$ cat src/rtl/cam_capture_ctrl_if.sv
// ---------------------------------------------------------------------------
// cam_capture_ctrl_if
//   Bundles the control, camera-timing and status signals of the camera
//   capture sequencer.
//
//   Parameters
//     V_LINES  lines per frame (sets the width of line_cnt)
//     FCW      width of frame_cnt
//
//   Signals
//     start, stop, continuous     control requests from the top-level logic
//     VSYNC, HREF                 camera timing, already synchronised to CLK
//     px_wr                       one pulse per pixel stored by the writer
//     capture_en, frame_start     writer gating / address clear
//     busy, done, err             status
//     line_cnt, frame_cnt         line and frame counters
//
//   Modports
//     master  drives the requests and camera timing, observes status
//     slave   the capture sequencer itself
// ---------------------------------------------------------------------------
interface cam_capture_ctrl_if #(
    parameter int V_LINES = 120,
    parameter int FCW     = 8
);
    localparam int LW = $clog2(V_LINES + 1);

    logic           start;
    logic           stop;
    logic           continuous;
    logic           VSYNC;
    logic           HREF;
    logic           px_wr;
    logic           capture_en;
    logic           frame_start;
    logic           busy;
    logic           done;
    logic [2:0]     err;
    logic [LW-1:0]  line_cnt;
    logic [FCW-1:0] frame_cnt;

    modport master (
        output start, stop, continuous, VSYNC, HREF, px_wr,
        input  capture_en, frame_start, busy, done, err, line_cnt, frame_cnt
    );

    modport slave (
        input  start, stop, continuous, VSYNC, HREF, px_wr,
        output capture_en, frame_start, busy, done, err, line_cnt, frame_cnt
    );
endinterface

$ cat src/rtl/cam_capture_ctrl.sv
// ---------------------------------------------------------------------------
// cam_capture_ctrl
//   Sequences the camera pixel-capture path. A start request arms the block.
//   Capture then waits for a complete VSYNC pulse, so the frame is always
//   taken from its beginning. While capturing, pixels per line and lines per
//   frame are checked against the expected geometry. The block reports done
//   and sticky error status. It can re-arm every frame in continuous mode.
//
//   Ports
//     CLK   system clock, all logic on its rising edge
//     rst   asynchronous, active-high reset
//     bus   cam_capture_ctrl_if.slave
//           inputs  : start, stop, continuous, VSYNC, HREF, px_wr
//           outputs : capture_en, frame_start, busy, done,
//                     err[2:0], line_cnt, frame_cnt
//
//   err bits (sticky, cleared by an accepted start)
//     [0] a line carried a pixel count other than H_PIXELS
//     [1] a frame carried a line count other than V_LINES
//     [2] the capture was aborted by stop in the middle of a frame
//
//   Optional feature macro: CAPTURE_FRAME_CNT_EN
//     defined     : frame_cnt counts done pulses, wraps, cleared only by rst
//     not defined : frame_cnt is tied to zero
// ---------------------------------------------------------------------------
module cam_capture_ctrl #(
    parameter int H_PIXELS = 160,
    parameter int V_LINES  = 120,
    parameter int FCW      = 8
) (
    input logic               CLK,
    input logic               rst,
    cam_capture_ctrl_if.slave bus
);
    localparam int LW = $clog2(V_LINES + 1);
    localparam int PW = $clog2(H_PIXELS + 1);
    localparam logic [LW-1:0] LINES_EXP  = LW'(V_LINES);
    localparam logic [PW-1:0] PIXELS_EXP = PW'(H_PIXELS);

    typedef enum logic [2:0] {
        S_IDLE,
        S_ARM,
        S_SYNC,
        S_CAPTURE,
        S_DONE
    } state_t;

    state_t        state_reg;
    logic          vs_q_reg;
    logic          hr_q_reg;
    logic          cont_reg;
    logic          capture_en_reg;
    logic          frame_start_reg;
    logic          busy_reg;
    logic          done_reg;
    logic [2:0]    err_reg;
    logic [LW-1:0] line_cnt_reg;
    logic [PW-1:0] px_cnt_reg;

    logic          vs_rise;
    logic          vs_fall;
    logic          hr_rise;
    logic          hr_fall;
    logic [LW-1:0] line_cnt_inc;
    logic [LW-1:0] line_cnt_next;

    assign vs_rise = bus.VSYNC & ~vs_q_reg;
    assign vs_fall = ~bus.VSYNC & vs_q_reg;
    assign hr_rise = bus.HREF & ~hr_q_reg;
    assign hr_fall = ~bus.HREF & hr_q_reg;

    // Saturating line increment. line_cnt_next also covers a line that ends
    // in the same cycle as the frame, so the end-of-frame check sees it.
    assign line_cnt_inc  = (&line_cnt_reg) ? line_cnt_reg : line_cnt_reg + LW'(1);
    assign line_cnt_next = hr_fall ? line_cnt_inc : line_cnt_reg;

    always_ff @(posedge CLK or posedge rst) begin
        if (rst) begin
            state_reg       <= S_IDLE;
            vs_q_reg        <= 1'b0;
            hr_q_reg        <= 1'b0;
            cont_reg        <= 1'b0;
            capture_en_reg  <= 1'b0;
            frame_start_reg <= 1'b0;
            busy_reg        <= 1'b0;
            done_reg        <= 1'b0;
            err_reg         <= 3'b000;
            line_cnt_reg    <= '0;
            px_cnt_reg      <= '0;
        end else begin
            vs_q_reg        <= bus.VSYNC;
            hr_q_reg        <= bus.HREF;
            frame_start_reg <= 1'b0;
            done_reg        <= 1'b0;

            if (bus.stop && (state_reg != S_IDLE)) begin
                // Abort from any active state. Only a capture in progress
                // counts as an aborted frame.
                state_reg      <= S_IDLE;
                busy_reg       <= 1'b0;
                capture_en_reg <= 1'b0;
                if (state_reg == S_CAPTURE) begin
                    err_reg[2] <= 1'b1;
                end
            end else begin
                case (state_reg)
                    S_IDLE: begin
                        // A stop in the same cycle suppresses the start.
                        if (bus.start && !bus.stop) begin
                            state_reg <= S_ARM;
                            busy_reg  <= 1'b1;
                            err_reg   <= 3'b000;
                            cont_reg  <= bus.continuous;
                        end
                    end
                    S_ARM: begin
                        // Skip the rest of any frame already in flight.
                        if (vs_rise) begin
                            state_reg <= S_SYNC;
                        end
                    end
                    S_SYNC: begin
                        if (vs_fall) begin
                            state_reg       <= S_CAPTURE;
                            frame_start_reg <= 1'b1;
                            line_cnt_reg    <= '0;
                            px_cnt_reg      <= '0;
                        end
                    end
                    S_CAPTURE: begin
                        capture_en_reg <= 1'b1;
                        if (hr_rise) begin
                            px_cnt_reg <= bus.px_wr ? PW'(1) : '0;
                        end else if (bus.px_wr && bus.HREF && !(&px_cnt_reg)) begin
                            px_cnt_reg <= px_cnt_reg + PW'(1);
                        end
                        if (hr_fall) begin
                            line_cnt_reg <= line_cnt_inc;
                            if (px_cnt_reg != PIXELS_EXP) begin
                                err_reg[0] <= 1'b1;
                            end
                        end
                        if (vs_rise) begin
                            capture_en_reg <= 1'b0;
                            done_reg       <= 1'b1;
                            if (line_cnt_next != LINES_EXP) begin
                                err_reg[1] <= 1'b1;
                            end
                            state_reg <= cont_reg ? S_SYNC : S_DONE;
                        end
                    end
                    S_DONE: begin
                        state_reg <= S_IDLE;
                        busy_reg  <= 1'b0;
                    end
                    default: begin
                        state_reg      <= S_IDLE;
                        busy_reg       <= 1'b0;
                        capture_en_reg <= 1'b0;
                    end
                endcase
            end
        end
    end

    assign bus.capture_en  = capture_en_reg;
    assign bus.frame_start = frame_start_reg;
    assign bus.busy        = busy_reg;
    assign bus.done        = done_reg;
    assign bus.err         = err_reg;
    assign bus.line_cnt    = line_cnt_reg;

`ifdef CAPTURE_FRAME_CNT_EN
    logic [FCW-1:0] frame_cnt_reg;

    always_ff @(posedge CLK or posedge rst) begin
        if (rst) begin
            frame_cnt_reg <= '0;
        end else if (done_reg) begin
            frame_cnt_reg <= frame_cnt_reg + FCW'(1);
        end
    end

    assign bus.frame_cnt = frame_cnt_reg;
`else
    assign bus.frame_cnt = '0;
`endif

endmodule

$ cat src/flat_wrapper.sv
// flat-port wrapper written by rule: the top's interface ports become plain ports
module cam_capture_ctrl_flat 
#(
    parameter int H_PIXELS = 160,
    parameter int V_LINES  = 120,
    parameter int FCW      = 8
)
  (CLK, rst, bus_start, bus_stop, bus_continuous, bus_VSYNC, bus_HREF, bus_px_wr, bus_capture_en, bus_frame_start, bus_busy, bus_done, bus_err, bus_line_cnt, bus_frame_cnt);
  cam_capture_ctrl_if #(.V_LINES(V_LINES), .FCW(FCW)) bus_i ();
  input logic CLK;
  input logic rst;
  input wire logic [$bits(bus_i.start)-1:0] bus_start;
  input wire logic [$bits(bus_i.stop)-1:0] bus_stop;
  input wire logic [$bits(bus_i.continuous)-1:0] bus_continuous;
  input wire logic [$bits(bus_i.VSYNC)-1:0] bus_VSYNC;
  input wire logic [$bits(bus_i.HREF)-1:0] bus_HREF;
  input wire logic [$bits(bus_i.px_wr)-1:0] bus_px_wr;
  output wire logic [$bits(bus_i.capture_en)-1:0] bus_capture_en;
  output wire logic [$bits(bus_i.frame_start)-1:0] bus_frame_start;
  output wire logic [$bits(bus_i.busy)-1:0] bus_busy;
  output wire logic [$bits(bus_i.done)-1:0] bus_done;
  output wire logic [$bits(bus_i.err)-1:0] bus_err;
  output wire logic [$bits(bus_i.line_cnt)-1:0] bus_line_cnt;
  output wire logic [$bits(bus_i.frame_cnt)-1:0] bus_frame_cnt;
  assign bus_i.start = bus_start;
  assign bus_i.stop = bus_stop;
  assign bus_i.continuous = bus_continuous;
  assign bus_i.VSYNC = bus_VSYNC;
  assign bus_i.HREF = bus_HREF;
  assign bus_i.px_wr = bus_px_wr;
  assign bus_capture_en = bus_i.capture_en;
  assign bus_frame_start = bus_i.frame_start;
  assign bus_busy = bus_i.busy;
  assign bus_done = bus_i.done;
  assign bus_err = bus_i.err;
  assign bus_line_cnt = bus_i.line_cnt;
  assign bus_frame_cnt = bus_i.frame_cnt;
  cam_capture_ctrl #(.H_PIXELS(H_PIXELS), .V_LINES(V_LINES), .FCW(FCW)) u_core (.CLK(CLK), .rst(rst), .bus(bus_i));
endmodule
$ cat config.mk
export PLATFORM = asap7
export DESIGN_NAME = cam_capture_ctrl_flat
export DESIGN_NICKNAME = d
export VERILOG_FILES = /design/src/rtl/cam_capture_ctrl_if.sv /design/src/rtl/cam_capture_ctrl.sv /design/src/flat_wrapper.sv
export SDC_FILE = /design/constraint.sdc
export NUM_CORES = 1
export LEC_CHECK = 0
export BUFFER_PORTS_ARGS = -buffer_cell BUFx2_ASAP7_75t_R
export CORE_MARGIN = 1
export CORE_UTILIZATION = 25
export CORNER = TC
export CTS_CLUSTER_DIAMETER = 30
export DETAILED_ROUTE_END_ITERATION = 16
export GPL_ROUTABILITY_DRIVEN = 0
export SETUP_SLACK_MARGIN = 50.0
export SYNTH_ARGS = -nofsm -noshare
export SYNTH_HDL_FRONTEND = slang
export SYNTH_SLANG_ARGS = --single-unit
$ cat constraint.sdc
# times in ps, capacitances in fF
create_clock -name CLK -period 820 [get_ports CLK]
set_input_delay 41 -clock CLK [delete_from_list [all_inputs] [get_ports CLK]]
set_output_delay 41 -clock CLK [all_outputs]
set_load 3 [all_outputs]
After elaboration in Yosys (flattened, before gate mapping)
Cells that the tools add are included.
{ "totals": {"output_inout_bits": 22, "mem_bits_rw": 0, "memories": 0, "latch_bits": 0, "romBits": 0, "reg_bits": 28} }
{ "op_classes": {"multipliers": 0, "muxes": 37, "eq_ne": 20, "reduce_logical": 24, "shifts": 0, "addsub": 2, "bitwise_logic": 9, "div_mod_pow": 0, "n_lt_le_gt_ge": 0} }
{ "op_table": {"columns": ["cell", "n"], "rows": [
  ["8-bit two-way mux", 3],
  ["3-bit two-way mux", 7],
  ["7-bit two-way mux", 3],
  ["1-bit two-way mux", 18],
  ["8-bit case mux with 2 select lines", 1],
  ["7-bit case mux with 2 select lines", 1],
  ["2-bit by 1-bit != test with 1-bit output (second input constant)", 6],
  ["3-bit by 1-bit != test with 1-bit output (second input constant)", 4],
  ["3-bit case mux with 4 select lines", 1],
  ["5-bit AND reduction", 2],
  ["3-bit AND reduction", 3],
  ["8-bit by 1-bit adder with 8-bit output (second input constant)", 1],
  ["8-bit != test (second input constant)", 1],
  ["4-bit AND reduction", 2],
  ["8-bit AND reduction", 1],
  ["2-bit nonzero test", 4],
  ["7-bit by 1-bit adder with 7-bit output (second input constant)", 1],
  ["7-bit != test (second input constant)", 1],
  ["7-bit AND reduction", 1],
  ["3-bit by 2-bit == test with 1-bit output (second input constant)", 2],
  ["2-bit != test (second input constant)", 3],
  ["1-bit NOT", 5],
  ["1-bit AND", 4],
  ["1-bit logical AND", 4],
  ["11 further kinds", 13]
]} }

Logic depth before layout (Yosys ltp)
{ "depth": {"word_depth": 7, "depth_mapped": 7, "ltp_nobuf": 5} }

Worst setup path before layout
Ideal clock, no wire load.
{ "synth_timing": {"path_kind": "register to register", "startpoint": "reg u_core.vs_q_reg", "endpoint": "reg u_core.px_cnt_reg[1]", "arrival_time_ps": 246.9, "required_time_ps": 792.1, "slack_ps": 545.2, "stages_incl_launch_ff": 6, "path_buffers": 0, "period_less_slack_ps": 274.8, "cell_sequence": "DFFASRHQNx1 -> OA21x2 -> OR4x2 -> AO21x2 -> OR4x1 -> OAI21x1"} }
{ "synth_between": {"elab_chain_cells": 3} }
{ "synth_rtl": {"columns": ["element", "line_no", "text"], "rows": [
  ["start: declaration", "cam_capture_ctrl.sv:49", "logic vs_q_reg;"],
  ["start signal: assignment", "cam_capture_ctrl.sv:91", "vs_q_reg <= bus.VSYNC;"],
  ["1-bit AND", "cam_capture_ctrl.sv:68", "assign vs_fall = ~bus.VSYNC & vs_q_reg;"],
  ["2-bit by 1-bit != test with 1-bit output (no source line)", null, null],
  ["4-bit AND reduction (no source line)", null, null],
  ["end signal: assignment", "cam_capture_ctrl.sv:133", "px_cnt_reg <= bus.px_wr ? PW'(1) : '0;"],
  ["end signal: assignment", "cam_capture_ctrl.sv:135", "px_cnt_reg <= px_cnt_reg + PW'(1);"],
  ["end: declaration", "cam_capture_ctrl.sv:58", "logic [PW-1:0] px_cnt_reg;"]
]} }
No other way between the ends.
A chain may end at the register's enable or synchronous reset.

Worst setup path after layout
{ "layout_timing": {"startpoint": "reg u_core.state_reg[0]", "endpoint": "reg u_core.px_cnt_reg[1]"} }
{ "layout_between": {"elab_chain_cells": 4} }
{ "layout_rtl": {"columns": ["element", "line_no", "text"], "rows": [
  ["start: declaration", "cam_capture_ctrl.sv:48", "state_t state_reg;"],
  ["start signal: assignment", "cam_capture_ctrl.sv:149", "state_reg <= cont_reg ? S_SYNC : S_DONE;"],
  ["branches (longest 4 deep; another with 4-bit AND reduction)", null, null]
]} }
Parallel ways; which one is timed is not known.

==> impl_metrics.env <==
export IMPL_max_clock_path_buffers=2
export IMPL_floorplan_core_area_um2=101
export IMPL_initial_core_utilization=0.256
export IMPL_largest_reg_flops=8
export IMPL_post_cts_resize_count=0
export IMPL_seq_area_um2=10.6
export IMPL_layout_cells_most_common="INVx1"
export IMPL_synth_top_cells_by_area="DFFASRHQNx1 41%, INVx1 5.6%, AO32x1 4.9%"
export IMPL_antenna_cells=0
export IMPL_first_pass_iters=4
export IMPL_power_net_switching_uw=62.0
export IMPL_yosys_synthesis_warning_count=1
export IMPL_run_status="complete, no violations"
export IMPL_cp_arrival_ps=351
export IMPL_static_leakage_power_nw=19.7
export IMPL_globalRouteTotalUtil=0.0418
export IMPL_power_report_internal_total_uw=77.8
export IMPL_avgSynthCellArea_um2=0.129
export IMPL_combinationalPowerShare=0.478
export IMPL_detail_placement_hpwl_um=383
export IMPL_die_area_um2=149
export IMPL_power_density_mw_per_mm2=4610
export IMPL_die_h_um=12.2
export IMPL_post_place_cells=314
export IMPL_final_antenna_net_count=0
export IMPL_async_flop_share=1.00
export IMPL_setup_tns_ps=0
export IMPL_first_global_vias=1699
export IMPL_drtIter0Drc=53
export IMPL_whs_ps=5.98
export IMPL_final_layout_size_suffix_gt1_frac=0.248
export IMPL_post_synth_top_area_fraction=0.408
export IMPL_grt_pass1_wl_um=830
export IMPL_crit_fanout=11
export IMPL_maximum_number_of_pins_on_one_net_before_global_route_repair=29
export IMPL_seq_area_frac_synth=0.408
export IMPL_slew_limit_headroom=0.231
export IMPL_cts_max_level=1
export IMPL_cts_inserted_buffers=3
export IMPL_clock_skew_ps=6.26
export IMPL_timing_critical_path_max_delay_family="flip-flops"
export IMPL_synth_main_ff_cell="DFFASRHQNx1"
export IMPL_rsz0062_at_grt="no"
export IMPL_post_drt_via_cell_ratio=6.03
export IMPL_area_growth_pct=16.7
export IMPL_worst_slew_pin_slew_ps=246
export IMPL_clkSlewWorstSetupHoldPaths_ps=46
export IMPL_critPathMaxStageDelay_ps=107
export IMPL_drv_max_cap_violation_count=0
export IMPL_clockRootBuffer="BUFx2"
export IMPL_worst_hold_path_type="primary input to flop"
export IMPL_max_freq_mhz=3150
export IMPL_layoutNonFillerInstCount=320
export IMPL_cts_tree="built"
export IMPL_fillerInstances=505
export IMPL_gr_ovfl_total=0
export IMPL_detail_route_drc_violations=0
export IMPL_switching_share=0.443
export IMPL_ys_seq_elements=28
export IMPL_path_cells="OA21x2 > OR4x2 > AO21x2 > OR4x1 > OAI21x1"
export IMPL_post_cts_repair_setup_buffers=0
export IMPL_wl_per_cell_um=1.58
export IMPL_flop_pwr_share=0.408
export IMPL_hold_buffers=2
export IMPL_number_of_placement_rows=37
export IMPL_vdd_ir_drop_max_uv=747
export IMPL_placement_io_buffers=21
export IMPL_startpoint_type="flop"
export IMPL_clockPowerShare=0.114
export IMPL_timing_final_max_slew_violations=0
export IMPL_pin_count=30
export IMPL_synth_area_leader_cell="DFFASRHQNx1"
export IMPL_routed_via_count=1931
export IMPL_clkSinkCount=28
export IMPL_critical_path_type="flop to flop"
export IMPL_final_hold_viol_count=0
export IMPL_crit_path_top_delay_cell="DFFASRHQNx1"
export IMPL_totalWireLength_um=507
export IMPL_yosys_cell_types_count=36
export IMPL_multi_input_area_um2=12.6
export IMPL_worst_setup_path_end_kind="flop"
export IMPL_die_w_um=12.2
export IMPL_setup_violations_final=0
export IMPL_commonest_cells_after_routing_fill_and_taps_aside="33 x INVx1, 28 x DFFASRHQNx1, 28 x TIEHIx1, 27 x BUFx2"
export IMPL_netlist_instances=201
export IMPL_worstPathRequired_ps=854
export IMPL_finalCritPeriodShare=0.387
export IMPL_synthesis_area_um2=26.0
export IMPL_final_net_count=256
export IMPL_insertion_delay_ps=54
export IMPL_critical_path_n_buffers_inverters=0
export IMPL_final_period_minus_worst_setup_slack_ps=317
-- kinds of logic (layout without fill, tap and decap cells) --
| kind of cell | Yosys count | after routing | share of synthesized area |
|---|---|---|---|
| compound gates | 52 | 52 | 0.225 |
| xor+xnor | 2 | 2 | 0.0123 |
| fa+ha+maj | 1 | 1 | 0.00505 |
| buf+inv | 49 | 60 | 0.105 |
| flops | 28 | 28 | 0.408 |
| other cells | 2 | 36 | 0.00337 |
| simple gates | 67 | 67 | 0.241 |
-- worst reg2reg max path: stages (launching register included) --
cell	delay [ps]
DFFASRHQNx1	107
OA21x2	39
OR4x2	59
AO21x2	40
OR4x1	45
OAI21x1	10
-- power by group through the flow --
stage | Clock [mW] | Combinational [mW] | Sequential (mW)
after floorplan | 0 | 0.0641 | 0.0512
after global placement | 0 | 0.0669 | 0.0583
after detailed placement | 0 | 0.0671 | 0.0582
final | 0.0159 | 0.0669 | 0.0570
after global routing | 0.0174 | 0.0708 | 0.0582
after CTS | 0.0162 | 0.0675 | 0.0570
-- cells in the mapped netlist, types with 2 or more instances --
cell	number
DFFASRHQNx1	28
OAI21x1	6
AO32x1	11
OA211x2	2
OR4x1	7
AO21x1	13
NOR2x1	13
AOI21x1	4
AND5x1	2
XNOR2x2	2
INVx1	33
BUFx3	3
OR3x1	7
OA21x2	8
BUFx2	12
AND4x1	6
OAI22x1	2
AND2x2	4
OR2x2	9
AND3x1	6
NAND2x1	8
-- layout make-up --
type,instances,area share
Multi-Input combinational cell,122,0.414
Tie cell,36,0.0519
Sequential cell,28,0.350
Tap cell,74,0.0712
Inverter,33,0.0476
Timing Repair Buffer,24,0.0577
Clock buffer,3,0.00721
-- metrics by stage --
step           setup WS, ps  utilization  power (mW)  area (µm²)
2_1_floorplan           545            -       0.115        27.5
3_3_place_gp            509        0.295       0.125        29.9
3_5_place_dp            508        0.295       0.125        29.9
4_1_cts                 503        0.298       0.141        30.3
5_1_grt                 495        0.299       0.146        30.3
6_report                503        0.299       0.140        30.3
-- worst paths after layout --
kind                                                       from                                to  slack [ps]  cells past startpoint
worst max register to register  u_core.state_reg[0]$_DFFE_PP0P_  u_core.px_cnt_reg[1]$_DFFE_PP0P_         503                      5
min in group asynchronous                                   rst  u_core.px_cnt_reg[5]$_DFFE_PP0P_          38                      2
max in group asynchronous                                   rst     u_core.bus.err[0]$_DFFE_PP0P_         735                      2
worst min register to register    u_core.bus.err[0]$_DFFE_PP0P_     u_core.bus.err[0]$_DFFE_PP0P_          56                      1
worst max-delay path            u_core.state_reg[0]$_DFFE_PP0P_  u_core.px_cnt_reg[1]$_DFFE_PP0P_         503                      5
worst min-delay path                                  bus_VSYNC         u_core.vs_q_reg$_DFF_PP0_           6                      2
-- layer usage --
layer | wire length, µm | up-vias | share of wire | global-route usage
M3 | 245 | 93 | 0.48 | 0.0783
M7 | 0 | - | 0 | 0
M4 | 42 | 17 | 0.083 | 0.0174
M1 | - | 744 | - | -
M5 | 11 | 0 | 0.022 | 0.00663
M2 | 208 | 1077 | 0.41 | 0.102
M6 | 0 | 0 | 0 | 0
Power figures use the tool's default switching activity.
